[src/rtl/mod_vec_add_sub_pkg.sv]
`default_nettype none
// ============================================================================
//  Module   : poly_arith_pkg
//  Purpose  : Shared constants and types for polynomial coefficient
//             arithmetic. Defaults target ML-KEM (Q = 3329, 12-bit coeffs).
//  Contents : Q, W          - default modulus and coefficient width
//             coeff_t       - coefficient type for the default width
//             mode_e        - per-lane operation select
//  Revision : 1.0 - initial release
// ============================================================================
package poly_arith_pkg;

    localparam int Q = 3329;
    localparam int W = 12;

    typedef logic [W-1:0] coeff_t;

    typedef enum logic [1:0] {
        MODE_ADD  = 2'b00,
        MODE_SUB  = 2'b01,
        MODE_NEG  = 2'b10,
        MODE_HALF = 2'b11
    } mode_e;

endpackage
`default_nettype wire

[src/rtl/mod_vec_add_sub_if.sv]
`default_nettype none
// ============================================================================
//  Module   : mod_vec_add_sub_if
//  Purpose  : Input/output valid-ready bus of the modular vector add/sub unit.
//  Signals  : in_valid_i/in_ready_o   - input beat handshake
//             op1_i, op2_i            - operands, lane k at [k*W +: W]
//             mode_i                  - per-lane op, lane k at [2k +: 2]
//             tag_i / tag_o           - sideband tag in / out
//             out_valid_o/out_ready_i - output beat handshake
//             result_o, range_err_o   - per-lane result and range flag
//  Modports : master - beat producer / result consumer
//             slave  - the arithmetic unit
//  Revision : 1.0 - initial release
// ============================================================================
interface mod_vec_add_sub_if #(
    parameter int W     = 12,
    parameter int LANES = 4,
    parameter int TAG_W = 4
) ();
    logic                 in_valid_i;
    logic                 in_ready_o;
    logic [LANES*W-1:0]   op1_i;
    logic [LANES*W-1:0]   op2_i;
    logic [LANES*2-1:0]   mode_i;
    logic [TAG_W-1:0]     tag_i;
    logic                 out_valid_o;
    logic                 out_ready_i;
    logic [LANES*W-1:0]   result_o;
    logic [TAG_W-1:0]     tag_o;
    logic [LANES-1:0]     range_err_o;

    modport master (
        output in_valid_i, op1_i, op2_i, mode_i, tag_i, out_ready_i,
        input  in_ready_o, out_valid_o, result_o, tag_o, range_err_o
    );

    modport slave (
        input  in_valid_i, op1_i, op2_i, mode_i, tag_i, out_ready_i,
        output in_ready_o, out_valid_o, result_o, tag_o, range_err_o
    );
endinterface
`default_nettype wire

[src/rtl/mod_vec_add_sub_lane.sv]
`default_nettype none
// ============================================================================
//  Module   : mod_lane_core
//  Purpose  : One lane of the modular add/sub pipeline. Stage 1 prepares the
//             operands (B' = Q-B for SUB/NEG, A = 0 for NEG, range check);
//             stage 2 adds, reduces once and optionally halves mod Q.
//  Ports    : clk, rst (async, active-low)
//             en1 / en2   - load enables for stage 1 / stage 2 registers
//             op1, op2    - raw operands, mode - lane operation
//             result      - registered stage-2 result
//             range_err   - registered range flag for the same beat
//  Revision : 1.0 - initial release
// ============================================================================
module mod_lane_core #(
    parameter int Q = poly_arith_pkg::Q,
    parameter int W = poly_arith_pkg::W
) (
    input  logic         clk,
    input  logic         rst,
    input  logic         en1,
    input  logic         en2,
    input  logic [W-1:0] op1,
    input  logic [W-1:0] op2,
    input  logic [1:0]   mode,
    output logic [W-1:0] result,
    output logic         range_err
);
    import poly_arith_pkg::*;

    localparam logic [W:0] C_Q = Q[W:0];

    // ---------------- stage 1: operand preparation ----------------
    mode_e        w_mode;
    logic         w_err;
    logic [W-1:0] w_a_prep;
    logic [W:0]   w_b_prep;

    always_comb begin
        w_mode   = mode_e'(mode);
        w_err    = ({1'b0, op1} >= C_Q) || ({1'b0, op2} >= C_Q);
        w_a_prep = (w_mode == MODE_NEG) ? '0 : op1;
        // B' reaches Q when B = 0, hence the extra bit.
        if ((w_mode == MODE_SUB) || (w_mode == MODE_NEG)) begin
            w_b_prep = C_Q - {1'b0, op2};
        end else begin
            w_b_prep = {1'b0, op2};
        end
    end

    logic [W-1:0] r_a;
    logic [W:0]   r_b;
    logic         r_half;
    logic         r_err1;

    always_ff @(posedge clk or negedge rst) begin
        if (!rst) begin
            r_a    <= '0;
            r_b    <= '0;
            r_half <= 1'b0;
            r_err1 <= 1'b0;
        end else if (en1) begin
            r_a    <= w_a_prep;
            r_b    <= w_b_prep;
            r_half <= (w_mode == MODE_HALF);
            r_err1 <= w_err;
        end
    end

    // ---------------- stage 2: reduce and halve ----------------
    logic [W:0]   w_sum;
    logic [W:0]   w_red;
    logic [W:0]   w_half_sum;
    logic [W-1:0] w_res;

    always_comb begin
        // Sum of in-range operands is at most 2Q-1, so one subtraction reduces.
        w_sum = {1'b0, r_a} + r_b;
        w_red = (w_sum >= C_Q) ? (w_sum - C_Q) : w_sum;
        // Multiplying by 2^-1 mod Q: make the value even by adding Q when odd,
        // then shift. The sum stays below 2Q so it fits in W+1 bits.
        w_half_sum = w_red + (w_red[0] ? C_Q : '0);
        if (r_half) begin
            w_res = W'(w_half_sum >> 1);
        end else begin
            w_res = W'(w_red);
        end
        if (r_err1) begin
            w_res = '0;
        end
    end

    logic [W-1:0] r_result;
    logic         r_err2;

    always_ff @(posedge clk or negedge rst) begin
        if (!rst) begin
            r_result <= '0;
            r_err2   <= 1'b0;
        end else if (en2) begin
            r_result <= w_res;
            r_err2   <= r_err1;
        end
    end

    assign result    = r_result;
    assign range_err = r_err2;

endmodule
`default_nettype wire

[src/rtl/mod_vec_add_sub.sv]
`default_nettype none
// ============================================================================
//  Module   : mod_vec_add_sub
//  Purpose  : Multi-lane modular adder/subtractor (ADD, SUB, NEG, HALF) with a
//             two-stage elastic valid/ready pipeline and a sideband tag.
//  Ports    : clk  - rising-edge clock
//             rst  - asynchronous reset, active-low
//             bus  - mod_vec_add_sub_if.slave (operands, modes, tag,
//                    results, range flags and both handshakes)
//  Revision : 1.0 - initial release
// ============================================================================
module mod_vec_add_sub #(
    parameter int Q     = poly_arith_pkg::Q,
    parameter int W     = poly_arith_pkg::W,
    parameter int LANES = 4,
    parameter int TAG_W = 4
) (
    input  logic                   clk,
    input  logic                   rst,
    mod_vec_add_sub_if.slave       bus
);
    import poly_arith_pkg::*;

    // ---------------- elaboration-time parameter checks ----------------
    if ((Q % 2) == 0) begin : g_chk_q_odd
        $error("mod_vec_add_sub: Q must be odd");
    end
    if ((Q <= 2) || (Q >= (1 << W))) begin : g_chk_q_range
        $error("mod_vec_add_sub: Q must satisfy 2 < Q < 2**W");
    end
    if ((LANES < 1) || (LANES > 16)) begin : g_chk_lanes
        $error("mod_vec_add_sub: LANES must be in 1..16");
    end
    if (TAG_W < 1) begin : g_chk_tag
        $error("mod_vec_add_sub: TAG_W must be at least 1");
    end

    // ---------------- valid/ready chain ----------------
    logic             r_s1_valid;
    logic             r_s2_valid;
    logic [TAG_W-1:0] r_s1_tag;
    logic [TAG_W-1:0] r_s2_tag;
    logic             w_adv1;
    logic             w_adv2;
    logic             w_load1;
    logic             w_load2;

    // Ready depends only on pipeline occupancy and downstream ready, never on
    // in_valid_i, so no combinational loop forms through an upstream source.
    assign w_adv2  = !r_s2_valid || bus.out_ready_i;
    assign w_adv1  = !r_s1_valid || w_adv2;
    // Data registers load only when a real beat moves in, so stalled or idle
    // stages keep their contents.
    assign w_load1 = w_adv1 && bus.in_valid_i;
    assign w_load2 = w_adv2 && r_s1_valid;

    always_ff @(posedge clk or negedge rst) begin
        if (!rst) begin
            r_s1_valid <= 1'b0;
            r_s2_valid <= 1'b0;
            r_s1_tag   <= '0;
            r_s2_tag   <= '0;
        end else begin
            if (w_adv1) begin
                r_s1_valid <= bus.in_valid_i;
            end
            if (w_load1) begin
                r_s1_tag <= bus.tag_i;
            end
            if (w_adv2) begin
                r_s2_valid <= r_s1_valid;
            end
            if (w_load2) begin
                r_s2_tag <= r_s1_tag;
            end
        end
    end

    // ---------------- lanes ----------------
    logic [LANES*W-1:0] w_result;
    logic [LANES-1:0]   w_range_err;

    for (genvar k = 0; k < LANES; k++) begin : g_lane
        mod_lane_core #(
            .Q (Q),
            .W (W)
        ) u_lane (
            .clk       (clk),
            .rst       (rst),
            .en1       (w_load1),
            .en2       (w_load2),
            .op1       (bus.op1_i[k*W +: W]),
            .op2       (bus.op2_i[k*W +: W]),
            .mode      (bus.mode_i[k*2 +: 2]),
            .result    (w_result[k*W +: W]),
            .range_err (w_range_err[k])
        );
    end

    assign bus.in_ready_o  = w_adv1;
    assign bus.out_valid_o = r_s2_valid;
    assign bus.tag_o       = r_s2_tag;
    assign bus.result_o    = w_result;
    assign bus.range_err_o = w_range_err;

endmodule
`default_nettype wire

[src/flat_wrapper.sv]
// flat-port wrapper written by rule: the top's interface ports become plain ports
module mod_vec_add_sub_flat import poly_arith_pkg::*;
#(
    parameter int Q     = poly_arith_pkg::Q,
    parameter int W     = poly_arith_pkg::W,
    parameter int LANES = 4,
    parameter int TAG_W = 4
)
  (clk, rst, bus_in_valid_i, bus_op1_i, bus_op2_i, bus_mode_i, bus_tag_i, bus_out_ready_i, bus_in_ready_o, bus_out_valid_o, bus_result_o, bus_tag_o, bus_range_err_o);
  mod_vec_add_sub_if #(.W(W), .LANES(LANES), .TAG_W(TAG_W)) bus_i ();
  input  logic clk;
  input  logic rst;
  input wire logic [$bits(bus_i.in_valid_i)-1:0] bus_in_valid_i;
  input wire logic [$bits(bus_i.op1_i)-1:0] bus_op1_i;
  input wire logic [$bits(bus_i.op2_i)-1:0] bus_op2_i;
  input wire logic [$bits(bus_i.mode_i)-1:0] bus_mode_i;
  input wire logic [$bits(bus_i.tag_i)-1:0] bus_tag_i;
  input wire logic [$bits(bus_i.out_ready_i)-1:0] bus_out_ready_i;
  output wire logic [$bits(bus_i.in_ready_o)-1:0] bus_in_ready_o;
  output wire logic [$bits(bus_i.out_valid_o)-1:0] bus_out_valid_o;
  output wire logic [$bits(bus_i.result_o)-1:0] bus_result_o;
  output wire logic [$bits(bus_i.tag_o)-1:0] bus_tag_o;
  output wire logic [$bits(bus_i.range_err_o)-1:0] bus_range_err_o;
  assign bus_i.in_valid_i = bus_in_valid_i;
  assign bus_i.op1_i = bus_op1_i;
  assign bus_i.op2_i = bus_op2_i;
  assign bus_i.mode_i = bus_mode_i;
  assign bus_i.tag_i = bus_tag_i;
  assign bus_i.out_ready_i = bus_out_ready_i;
  assign bus_in_ready_o = bus_i.in_ready_o;
  assign bus_out_valid_o = bus_i.out_valid_o;
  assign bus_result_o = bus_i.result_o;
  assign bus_tag_o = bus_i.tag_o;
  assign bus_range_err_o = bus_i.range_err_o;
  mod_vec_add_sub #(.Q(Q), .W(W), .LANES(LANES), .TAG_W(TAG_W)) u_core (.clk(clk), .rst(rst), .bus(bus_i));
endmodule
[config.mk]
export PLATFORM = ihp-sg13g2
export DESIGN_NAME = mod_vec_add_sub_flat
export DESIGN_NICKNAME = d
export VERILOG_FILES = /design/src/rtl/mod_vec_add_sub_pkg.sv /design/src/rtl/mod_vec_add_sub_if.sv /design/src/rtl/mod_vec_add_sub_lane.sv /design/src/rtl/mod_vec_add_sub.sv /design/src/flat_wrapper.sv
export SDC_FILE = /design/constraint.sdc
export NUM_CORES = 1
export LEC_CHECK = 0
export ABC_AREA = 1
export BUFFER_PORTS_ARGS = -buffer_cell sg13g2_buf_2
export CORE_MARGIN = 25
export CORE_UTILIZATION = 38
export CTS_CLUSTER_DIAMETER = 150
export DETAILED_ROUTE_END_ITERATION = 6
export SYNTH_ARGS = -nofsm -noshare
export SYNTH_HDL_FRONTEND = slang
export SYNTH_HIERARCHICAL = 1
export SYNTH_SLANG_ARGS = --single-unit
[constraint.sdc]
create_clock -name clk -period 3.88 [get_ports clk]
set_clock_uncertainty 0.15 [all_clocks]
set_input_delay 0.776 -clock clk [delete_from_list [all_inputs] [get_ports clk]]
set_output_delay 0.776 -clock clk [all_outputs]
set_load 0.05 [all_outputs]
Word-level counts from Yosys, hierarchy flattened
Cells that the tools add are included.
{ "classes": {"n_reduce_logical": 14, "n_lt_le_gt_ge": 12, "addsub": 16, "eq_ne": 12, "muxes": 24} }
{ "op_table": {"columns": ["cell", "n"], "rows": [
  ["two-way mux 12 bit", 16],
  ["two-way mux 13 bit", 8],
  ["greater-or-equal comparator 12 bit (second input constant)", 8],
  ["adder 12 x 13 -> 13 bit", 4],
  ["adder 13 x 12 -> 13 bit", 4],
  ["greater-or-equal comparator 13 x 12 -> 1 bit (second input constant)", 4],
  ["subtractor 12 x 12 -> 13 bit (first input constant)", 4],
  ["subtractor 13 x 12 -> 13 bit (second input constant)", 4],
  ["equality test 2 bit (second input constant)", 8],
  ["logical OR 1 bit", 10],
  ["equality test 2 x 1 -> 1 bit (second input constant)", 4],
  ["logical AND 1 bit", 2],
  ["zero test 1 bit", 2]
]} }
{ "totals": {"input_bits": 112, "word_cells": 106, "regBits": 170} }

Depth between registers and ports, before layout
Gate-level depths: netlist of run 1.
{ "logic_depth": {"ltp_word": 7, "mapped_depth": 32, "depth_no_buf": 32} }

Cells and area by module
The synthesis of run 1 kept the hierarchy.
{ "modules_own_cells": {"columns": ["module", "area_each_um2", "instances", "cells_each", "seq_area_each_um2"], "rows": [
  ["mod_lane_core", 5000.3, 4, 382, 1959.6],
  ["mod_vec_add_sub", 760.2, 1, 44, 489.9]
]} }

Worst setup path before layout of run 1
No wires, ideal clock.
{ "synth_path": {"kind": "reg2reg", "startpoint": "reg u_core.g_lane[0].u_lane.r_b[0]", "endpoint": "reg u_core.g_lane[0].u_lane.r_result[11]", "setup_slack_ps": 1128, "stages_incl_launch_ff": 31, "synth_period_minus_slack_ps": 2752, "setup_time_ps": 132, "t_arrival_ps": 2470, "path_cell_list": "dfrbpq_1 -> nand2_2 -> o21ai_1 -> nand2_1 -> nand2_2 -> nand2_2 -> nand2_2 -> nand2_2 -> nand2_2 -> xor2_1 -> inv_2 -> nor2_2 -> nand3_1 -> nor2_2 -> nor2_2 -> nor2_2 -> nor2_2 -> nand2_2 -> nand2_2 -> xnor2_1 -> a21oi_2 -> nand4_1 -> nor3_2 -> nand3_1 -> nand2_2 -> nand2_2 -> nor2b_2 -> nand2_2 -> nand2_2 -> nand2_2 -> o21ai_1"} }
{ "synth_between": {"elab_chain_cells": 7, "elab_cells_between_ends": 8, "classes_between": "add/sub: 3; order compare: 1; mux: 4"} }
{ "synth_rtl": {"columns": ["element", "line", "source"], "rows": [
  ["start: declaration", "mod_vec_add_sub_lane.sv:51", "logic [W:0] r_b;"],
  ["start signal: assignment", "mod_vec_add_sub_lane.sv:63", "r_b <= w_b_prep;"],
  ["adder 12 x 13 -> 13 bit (*)", "mod_vec_add_sub_lane.sv:77", "w_sum = {1'b0, r_a} + r_b;"],
  ["subtractor 13 x 12 -> 13 bit / greater-or-equal comparator 13 x 12 -> 1 bit (equally long branches)", "mod_vec_add_sub_lane.sv:78", "w_red = (w_sum >= C_Q) ? (w_sum - C_Q) : w_sum;"],
  ["two-way mux 13 bit (*)", "mod_vec_add_sub_lane.sv:78", null],
  ["two-way mux 12 bit", "mod_vec_add_sub_lane.sv:81", "w_half_sum = w_red + (w_red[0] ? C_Q : '0);"],
  ["adder 13 x 12 -> 13 bit", "mod_vec_add_sub_lane.sv:81", null],
  ["two-way mux 12 bit (*)", "mod_vec_add_sub_lane.sv:82", "if (r_half) begin"],
  ["two-way mux 12 bit (*)", "mod_vec_add_sub_lane.sv:87", "if (r_err1) begin"],
  ["end signal: assignment", "mod_vec_add_sub_lane.sv:100", "r_result <= w_res;"],
  ["end: declaration", "mod_vec_add_sub_lane.sv:92", "logic [W-1:0] r_result;"]
]} }
Mark *: on every way between the ends. The rest lies on a longest branch, timed or not.
A chain may end at the register's enable or synchronous reset.

Worst setup path in the final report of run 1
{ "layout_path": {"startpoint": "reg u_core.g_lane[1].u_lane.r_b[0]", "endpoint": "reg u_core.g_lane[1].u_lane.r_result[11]"} }
{ "layout_between": {"elab_chain_cells": 7, "elab_cells_between_ends": 8, "classes_between": "add/sub: 3; order compare: 1; mux: 4"} }
{ "layout_rtl": {"columns": ["element", "line"], "rows": [
  ["start: declaration", "mod_vec_add_sub_lane.sv:51"],
  ["start signal: assignment", "mod_vec_add_sub_lane.sv:63"],
  ["adder 12 x 13 -> 13 bit (*)", "mod_vec_add_sub_lane.sv:77"],
  ["subtractor 13 x 12 -> 13 bit / greater-or-equal comparator 13 x 12 -> 1 bit (equally long branches)", "mod_vec_add_sub_lane.sv:78"],
  ["two-way mux 13 bit (*)", "mod_vec_add_sub_lane.sv:78"],
  ["two-way mux 12 bit", "mod_vec_add_sub_lane.sv:81"],
  ["adder 13 x 12 -> 13 bit", "mod_vec_add_sub_lane.sv:81"],
  ["two-way mux 12 bit (*)", "mod_vec_add_sub_lane.sv:82"],
  ["two-way mux 12 bit (*)", "mod_vec_add_sub_lane.sv:87"],
  ["end signal: assignment", "mod_vec_add_sub_lane.sv:100"],
  ["end: declaration", "mod_vec_add_sub_lane.sv:92"]
]} }
Marks and branches as above.

==> results of run 1 <==
stage by stage:
stage / hold slack (ns) / power [uW]
finish: 0.136 / 8120
global route: 0.151 / 8640
CTS: 0.142 / 8170
detailed placement: 0.132 / 6320
global placement: 0.129 / 6260
floorplan: 0.115 / 5530
worst register-to-register path, delay by kind of cell, from the launching register on:
family                    cells  stage delay [ns]
DFF                           1             0.21
buffers and inverters         2             0.19
xor gates and xnor gates      2             0.32
AOI/OAI and AO/OA             3             0.31
and+or+nand+nor              24             1.90
worst max-delay path by stage:
stage | to | slack, ns | cells after the start
floorplan | u_core/g_lane[0].u_lane/result[11]$_DFFE_PN0P_ | 1.13 | 30
global placement | u_core/g_lane[1].u_lane/result[11]$_DFFE_PN0P_ | 0.81 | 31
detailed placement | u_core/g_lane[1].u_lane/result[11]$_DFFE_PN0P_ | 0.71 | 31
CTS | u_core/g_lane[1].u_lane/result[11]$_DFFE_PN0P_ | 0.68 | 31
global route | u_core/g_lane[2].u_lane/result[10]$_DFFE_PN0P_ | 0.33 | 32
finish | u_core/g_lane[1].u_lane/result[11]$_DFFE_PN0P_ | 0.67 | 31
cells in the final DEF, fill, tap and decap left out, drive strengths merged:
| cell | count |
|---|---|
| o21ai | 144 |
| nand3 | 101 |
| nor2b | 12 |
| inv | 233 |
| dfrbpq | 170 |
| nor3 | 24 |
| nand4 | 8 |
| nor4 | 12 |
| buf | 306 |
| and3 | 4 |
| a21oi | 112 |
| nand2 | 333 |
| nand3b | 8 |
| a22oi | 20 |
| a21o | 20 |
| and2 | 16 |
| xnor2 | 96 |
| xor2 | 64 |
| nand2b | 48 |
| nor2 | 120 |
sequential cells by signal (all words and copies together), names as in the netlist, 4 cells and up:
register                        flops
u_core/g_lane.u_lane/r_err1         4
u_core/r_s1_tag                     4
u_core/g_lane.u_lane/r_a           48
u_core/g_lane.u_lane/result        48
u_core/g_lane.u_lane/range_err      4
u_core/g_lane.u_lane/r_b           52
u_core/g_lane.u_lane/r_half         4
u_core/bus.tag_o                    4
metal layers:
metal	vias up	part of all wire
Metal2	4630	0.50
Metal3	122	0.48
Metal5	-	0
Metal1	5715	-
Metal4	0	0.014
cells by family after synthesis:
kind of cell / Yosys count / synth area share
flops: 170 / 0.401
xor+xnor: 160 / 0.112
buf+inv: 260 / 0.0724
compound gates: 296 / 0.136
simple gates: 686 / 0.279
power groups by stage:
stage	logic, uW	registers [uW]	clock network (uW)
floorplan	2060	3470	0
global placement	3110	3140	0
detailed placement	3170	3150	0
global route	3530	3170	1940
finish	3180	3120	1820
CTS	3190	3130	1850
final cells by class:
class / count / area (um^2) / share of cell area
clock buffers: 49 / 1500 / 0.0621
multi-input cells: 1142 / 10900 / 0.451
repair buffers: 257 / 2180 / 0.0899
flip-flops and latches: 170 / 8330 / 0.344
clock inverters: 10 / 54.4 / 0.00225
inverters: 223 / 1230 / 0.0506
==> results.md, run 1 <==
* Fill count at 3356
* Detail Route Antenna Nets at 0
* Mapped Area at 0.0208 mm^2
* Worst r2r src: u_core/g_lane[1].u_lane/r_b[0]$_DFFE_PN0P_
* Antenna diode count at 0
* Final Util at 0.450
* Maximum fanout along the worst path at 6
* Final hold violations at 0
* Hold Startpoint: u_core/g_lane[3].u_lane/result[11]$_DFFE_PN0P_
* Internal power at around 5300 uW
* DR pass1 iterations at 4
* Fin crit period at about 3.2 ns
* Worst setup margin at 0.667 ns
* Worst-path clk slew at roughly 0.030 ns
* Most common cell on crit path: nand2_2
* Via count at 10467
* Metal2 usage at 0.158
* Switching share of power at 0.350
* Initial core utilization at 0.386
* Synth top cells by count: 279 x nand2_1, 218 x inv_1, 170 x dfrbpq_1
* Top-count cell post-synth: nand2_1
* MaxCap Viol Count at 0
* DIE HEIGHT at 284 um
* Yosys reg bits at 170
* P per Cell Area at approximately 340 mW/mm^2
* Placer Congestion at ~0.55
* Port buffer count at 169
* Clock sink count at 170
* Crit share post-route at 0.828
* CP Class: reg -> reg
* YS warnings at 8
* Pre-CTS setup slack at between 0.7 and 0.8 ns
* Net Sw Power at 2850 uW
* RSZ-0062 raised after global routing: no
* Syn Inst Count at between 1500 and 2000
* Die Wd at 284 um
* Placed insts at 1792
* Final instance area at between 0.02 and 0.025 mm^2
* Routed wire per std cell at 22.8 um
* Global-route usage over all layers at 0.0689
* Reg power frac at 0.384
* Vias per std cell at 5.65
* Req. time, crit path at 3.97 ns
* Mean Syn Cell Area at around 13 um^2
* Share of cells above drive strength 1 at 0.169
* GRT overflow at 0
* CP arrival at 3.30 ns
* Site row count at 61
* Rel. slew slack at 0.833
* Slew Limit Fails at 0
* Initial antenna violation count at 0
* Syn_nets at 1684
* Post-CTS setup buffer count at 0
* Max incr delay on CP at 0.22 ns
* Setup TNS at 0 ns
* Top-area cell type share of the netlist area at 0.401
* IO Pins at 170
* Maximum vdd ir drop at 8.54 mV
* Most Used Layer, Global Route: Metal2
* Vias in the first global route at ~11000
* Primary FF master, synth: dfrbpq_1
* Total wire length at 42300 um
* CTS Hold Bufs at 0
* Sequential cell area fraction in the yosys report at 0.401
* Clock buffer depth at 3
* Largest net degree at the start of global routing at 17
* H-tree depth at 5
* Top cells by area, synth: dfrbpq_1 40%, nand2_1 9.8%, xnor2_1 6.7%
* Detailed-placement wirelength estimate at around 35000 um
* Worst reg2reg path endpoint: u_core/g_lane[1].u_lane/result[11]$_DFFE_PN0P_
* Distinct cells, synth at 28
* First-pass GRT wire length at ~67000 um
* CTS tree: done
* Area growth syn-to-layout at 16.7%
* Hold depth at 2
* Metal3 WL post-DR at around 20000 um
* Tap Count at 0
* Worst skew pair latency at between 0.3 and 0.4 ns
* Die Area at just over 0.08 mm^2
* Delay-heaviest family, CP: simple AND/OR/NAND/NOR gates
* Reg2Reg Setup Slack at between 0.6 and 0.7 ns
* Startpoint types: flip-flop
* Metal4 Use GR at 0.000636
* Worst Tran Pin Value at 0.419 ns
* Failing checks: max-fanout violations
* Root buffer cell: buf_8
* Max-fanout violation count at 1
* Pleak at ~2 uW
* Fin cells at ~1900
* Worst-case reg-to-reg path depth at 31
* DRC at 0
* Fmax at 311 MHz
* Metal3 Usage GRT at 0.120
* Gate power share at 0.391
* Clock power share at 0.225
* Number of buffers created by CTS at 49
* DP Area at about 0.023 mm^2
* Metal2 Wirelength at 21300 um
* CP Capture Type: flip-flop
* Outcome: finished with violations
* Crit path buf inv count at 2
* Area leader, netlist: dfrbpq_1
* CP max-delay cell: nand4_1
* Hold Path Class: reg -> reg
* Hold Path End: u_core/g_lane[3].u_lane/result[11]$_DFFE_PN0P_
* Post-cts resize count at 0
* Core ar. at ~0.054 mm^2
* Worst Setup SP: u_core/g_lane[1].u_lane/r_b[0]$_DFFE_PN0P_
* Initial DRC count at 499
* Metal4 routed WL at ~600 um
* Setup violators final at 0
* Layout Nets at around 2000
No activity file was read; power rests on OpenSTA's default activity.
==> inputs of run 2 (changes only) <==
==> constraint.sdc (replaced) <==
create_clock -name clk -period 2.9 [get_ports clk]
set_clock_uncertainty 0.15 [all_clocks]
set_input_delay 0.58 -clock clk [delete_from_list [all_inputs] [get_ports clk]]
set_output_delay 0.58 -clock clk [all_outputs]
set_load 0.05 [all_outputs]
==> results.md, run 2 (same netlist as run 1, synthesis figures left out) <==
* Outcome: finished with violations
* Failing checks: max-fanout violations
* Most frequent cells in the layout: 251 x nand2_1, 226 x inv_1, 183 x buf_2, 182 x buf_1, 153 x dfrbpq_1
* Uppermost layer routed: Metal4
* Routed wire per std cell at approximately 22 um
* CP arrival at 2.98 ns
* Worst setup margin at 0.0163 ns
* Placed insts at roughly 1800
* CP Capture Type: flip-flop
* Metal4 routed WL at 686 um
* Pleak at 1.91 uW
* Placer Congestion at 0.545
* Worst skew pair latency at roughly 0.37 ns
* Rel. slew slack at 0.865
* Reg2Reg Setup Slack at about 0.016 ns
* Vias per std cell at approximately 5.5
* Clock sink count at 170
* Via count at 10876
* Largest net degree at the start of global routing at 17
* Max-fanout violation count at 1
* Port buffer count at between 150 and 200
* P per Cell Area at around 450 mW/mm^2
* Pre-CTS setup slack at -0.0135 ns
* MaxCap Viol Count at 0
* Metal2 Wirelength at 22700 um
* CP Class: reg -> reg
* Maximum vdd ir drop at 17.3 mV
* Tap Count at 0
* RSZ-0062 raised after global routing: yes
* Max incr delay on CP at between 0.15 and 0.2 ns
* Vias in the first global route at 11022
* Total chip power at about 11000 uW
* DRC at 0
* Die Area at around 0.081 mm^2
* Site row count at 61
* Crit share post-route at 0.994
* Total wire length at 43700 um
* Layout Nets at 2064
* Setup violators final at 0
* Slew Limit Fails at 0
* Leading cell type in the layout, fill and taps excluded: nand2_1
* Worst reg2reg path endpoint: u_core/g_lane[0].u_lane/result[11]$_DFFE_PN0P_
* Fin Hold WS at 0.136 ns
* Final hold violations at 0
* Fin cells at 1960
* Largest register by flop count: u_core/g_lane.u_lane/r_b
* Initial core utilization at 0.386
* Worst Setup SP: u_core/g_lane[0].u_lane/r_a[0]$_DFFE_PN0P_
* Global-route usage over all layers at 0.0696
* Most common cell on crit path: nand2_2
* DR pass1 iterations at 4
* GRT overflow at 0
* Initial DRC count at just over 400
* Worst-path clk slew at 0.03 ns
* Critical path endpoint: u_core/g_lane[0].u_lane/result[11]$_DFFE_PN0P_
* Fin crit period at approximately 2.9 ns
* Initial antenna violation count at 0
* Maximum fanout along the worst path at 6
* Setup TNS at 0 ns
* Area growth syn-to-layout at 21.5%
* Hold Path Class: reg -> reg
* H-tree depth at 5
* CTS tree: done
* Req. time, crit path at between 2 and 3 ns
* Detail Route Antenna Nets at 0
* Number of buffers created by CTS at 49
* Detailed-placement wirelength estimate at around 35000 um
* DIE HEIGHT at 284 um
* Core ar. at 0.0538 mm^2
* Die Wd at ~280 um
* Fmax at 347 MHz
* Metal3 WL post-DR at 20300 um
* Worst-case reg-to-reg path depth at 29
* Worst Tran Pin Value at around 0.34 ns
* Worst r2r src: u_core/g_lane[0].u_lane/r_a[0]$_DFFE_PN0P_
* First-pass GRT wire length at 67400 um
* Startpoint types: flip-flop
* CP max-delay cell: dfrbpq_2
* IO Pins at 170
* Share of cells above drive strength 1 at 0.193
* Clock buffer depth at 3
* Root buffer cell: buf_8
* Number of flip-flops in the largest register at 52
* Antenna diode count at 0
## run 2: cell count changes in the layout (fill, tap and decap cells not counted), moves of 2 or more
cell,previous run,this run
buf_1,85,182
nand2_1,279,251
nand2_2,54,82
dfrbpq_1,170,153
dfrbpq_2,0,17
buf_2,172,183
nor2_1,100,95
nor2_2,20,25
inv_1,228,226
inv_2,4,6
nor2b_1,8,6
nor2b_2,4,6
## run 2: worst max-delay path: cells and delay by family (launching register included)
family / cells / cell delay, ns
and+or+nand+nor: 25 / 1.97
AOI/OAI and AO/OA: 3 / 0.28
DFF: 1 / 0.19
xor gates and xnor gates: 1 / 0.16
## run 2: final cells by class
class	instances	area, um^2
fillers	3340	28600
multi-input cells	1142	11100
flip-flops and latches	170	8360
repair buffers	366	3000
clock buffers	49	1500
inverters	223	1230
clock inverters	10	54.4
## run 2: where the power goes
group,internal [uW],total [uW],switching [uW]
registers,3920,4190,263
clock network,1650,2430,787
logic,1790,4730,2940
total,7360,11400,3990
## run 2: how the worst min path moves through the flow
stage / cells after the start / end / slack (ns) / from
3_3_place_gp: 2 / u_core/r_s1_tag[0]$_DFFE_PN0P_ / 0.13 / u_core/r_s1_tag[0]$_DFFE_PN0P_
3_5_place_dp: 2 / u_core/g_lane[3].u_lane/result[11]$_DFFE_PN0P_ / 0.13 / u_core/g_lane[3].u_lane/result[11]$_DFFE_PN0P_
4_1_cts: 2 / u_core/r_s1_tag[3]$_DFFE_PN0P_ / 0.14 / u_core/r_s1_tag[3]$_DFFE_PN0P_
6_report: 2 / u_core/g_lane[3].u_lane/result[6]$_DFFE_PN0P_ / 0.14 / u_core/g_lane[3].u_lane/result[6]$_DFFE_PN0P_
5_1_grt: 2 / u_core/g_lane[3].u_lane/result[1]$_DFFE_PN0P_ / 0.15 / u_core/g_lane[3].u_lane/result[1]$_DFFE_PN0P_
2_1_floorplan: 2 / u_core/r_s1_tag[0]$_DFFE_PN0P_ / 0.12 / u_core/r_s1_tag[0]$_DFFE_PN0P_
## run 2: repair_timing
item / in CTS / in global routing
endpoints found under the setup margin: 4 / 32
pin swaps: 6 / 65
gates cloned: 0 / 0
hold buffers: 0 / 0
resized for setup: 0 / 62
setup buffers: 8 / 65
## run 2: per-layer routing
layer | up-vias | global-route usage
Metal5 | - | 0
Metal3 | 110 | 0.120
Metal2 | 4840 | 0.161
Metal1 | 5926 | -
Metal4 | 0 | 0.000371
## run 2: through the flow
step	instance area [um^2]	util
after floorplan	20800	-
after global placement	23000	0.427
after detailed placement	23000	0.427
after CTS	24600	0.457
after global routing	25200	0.469
final	25200	0.469
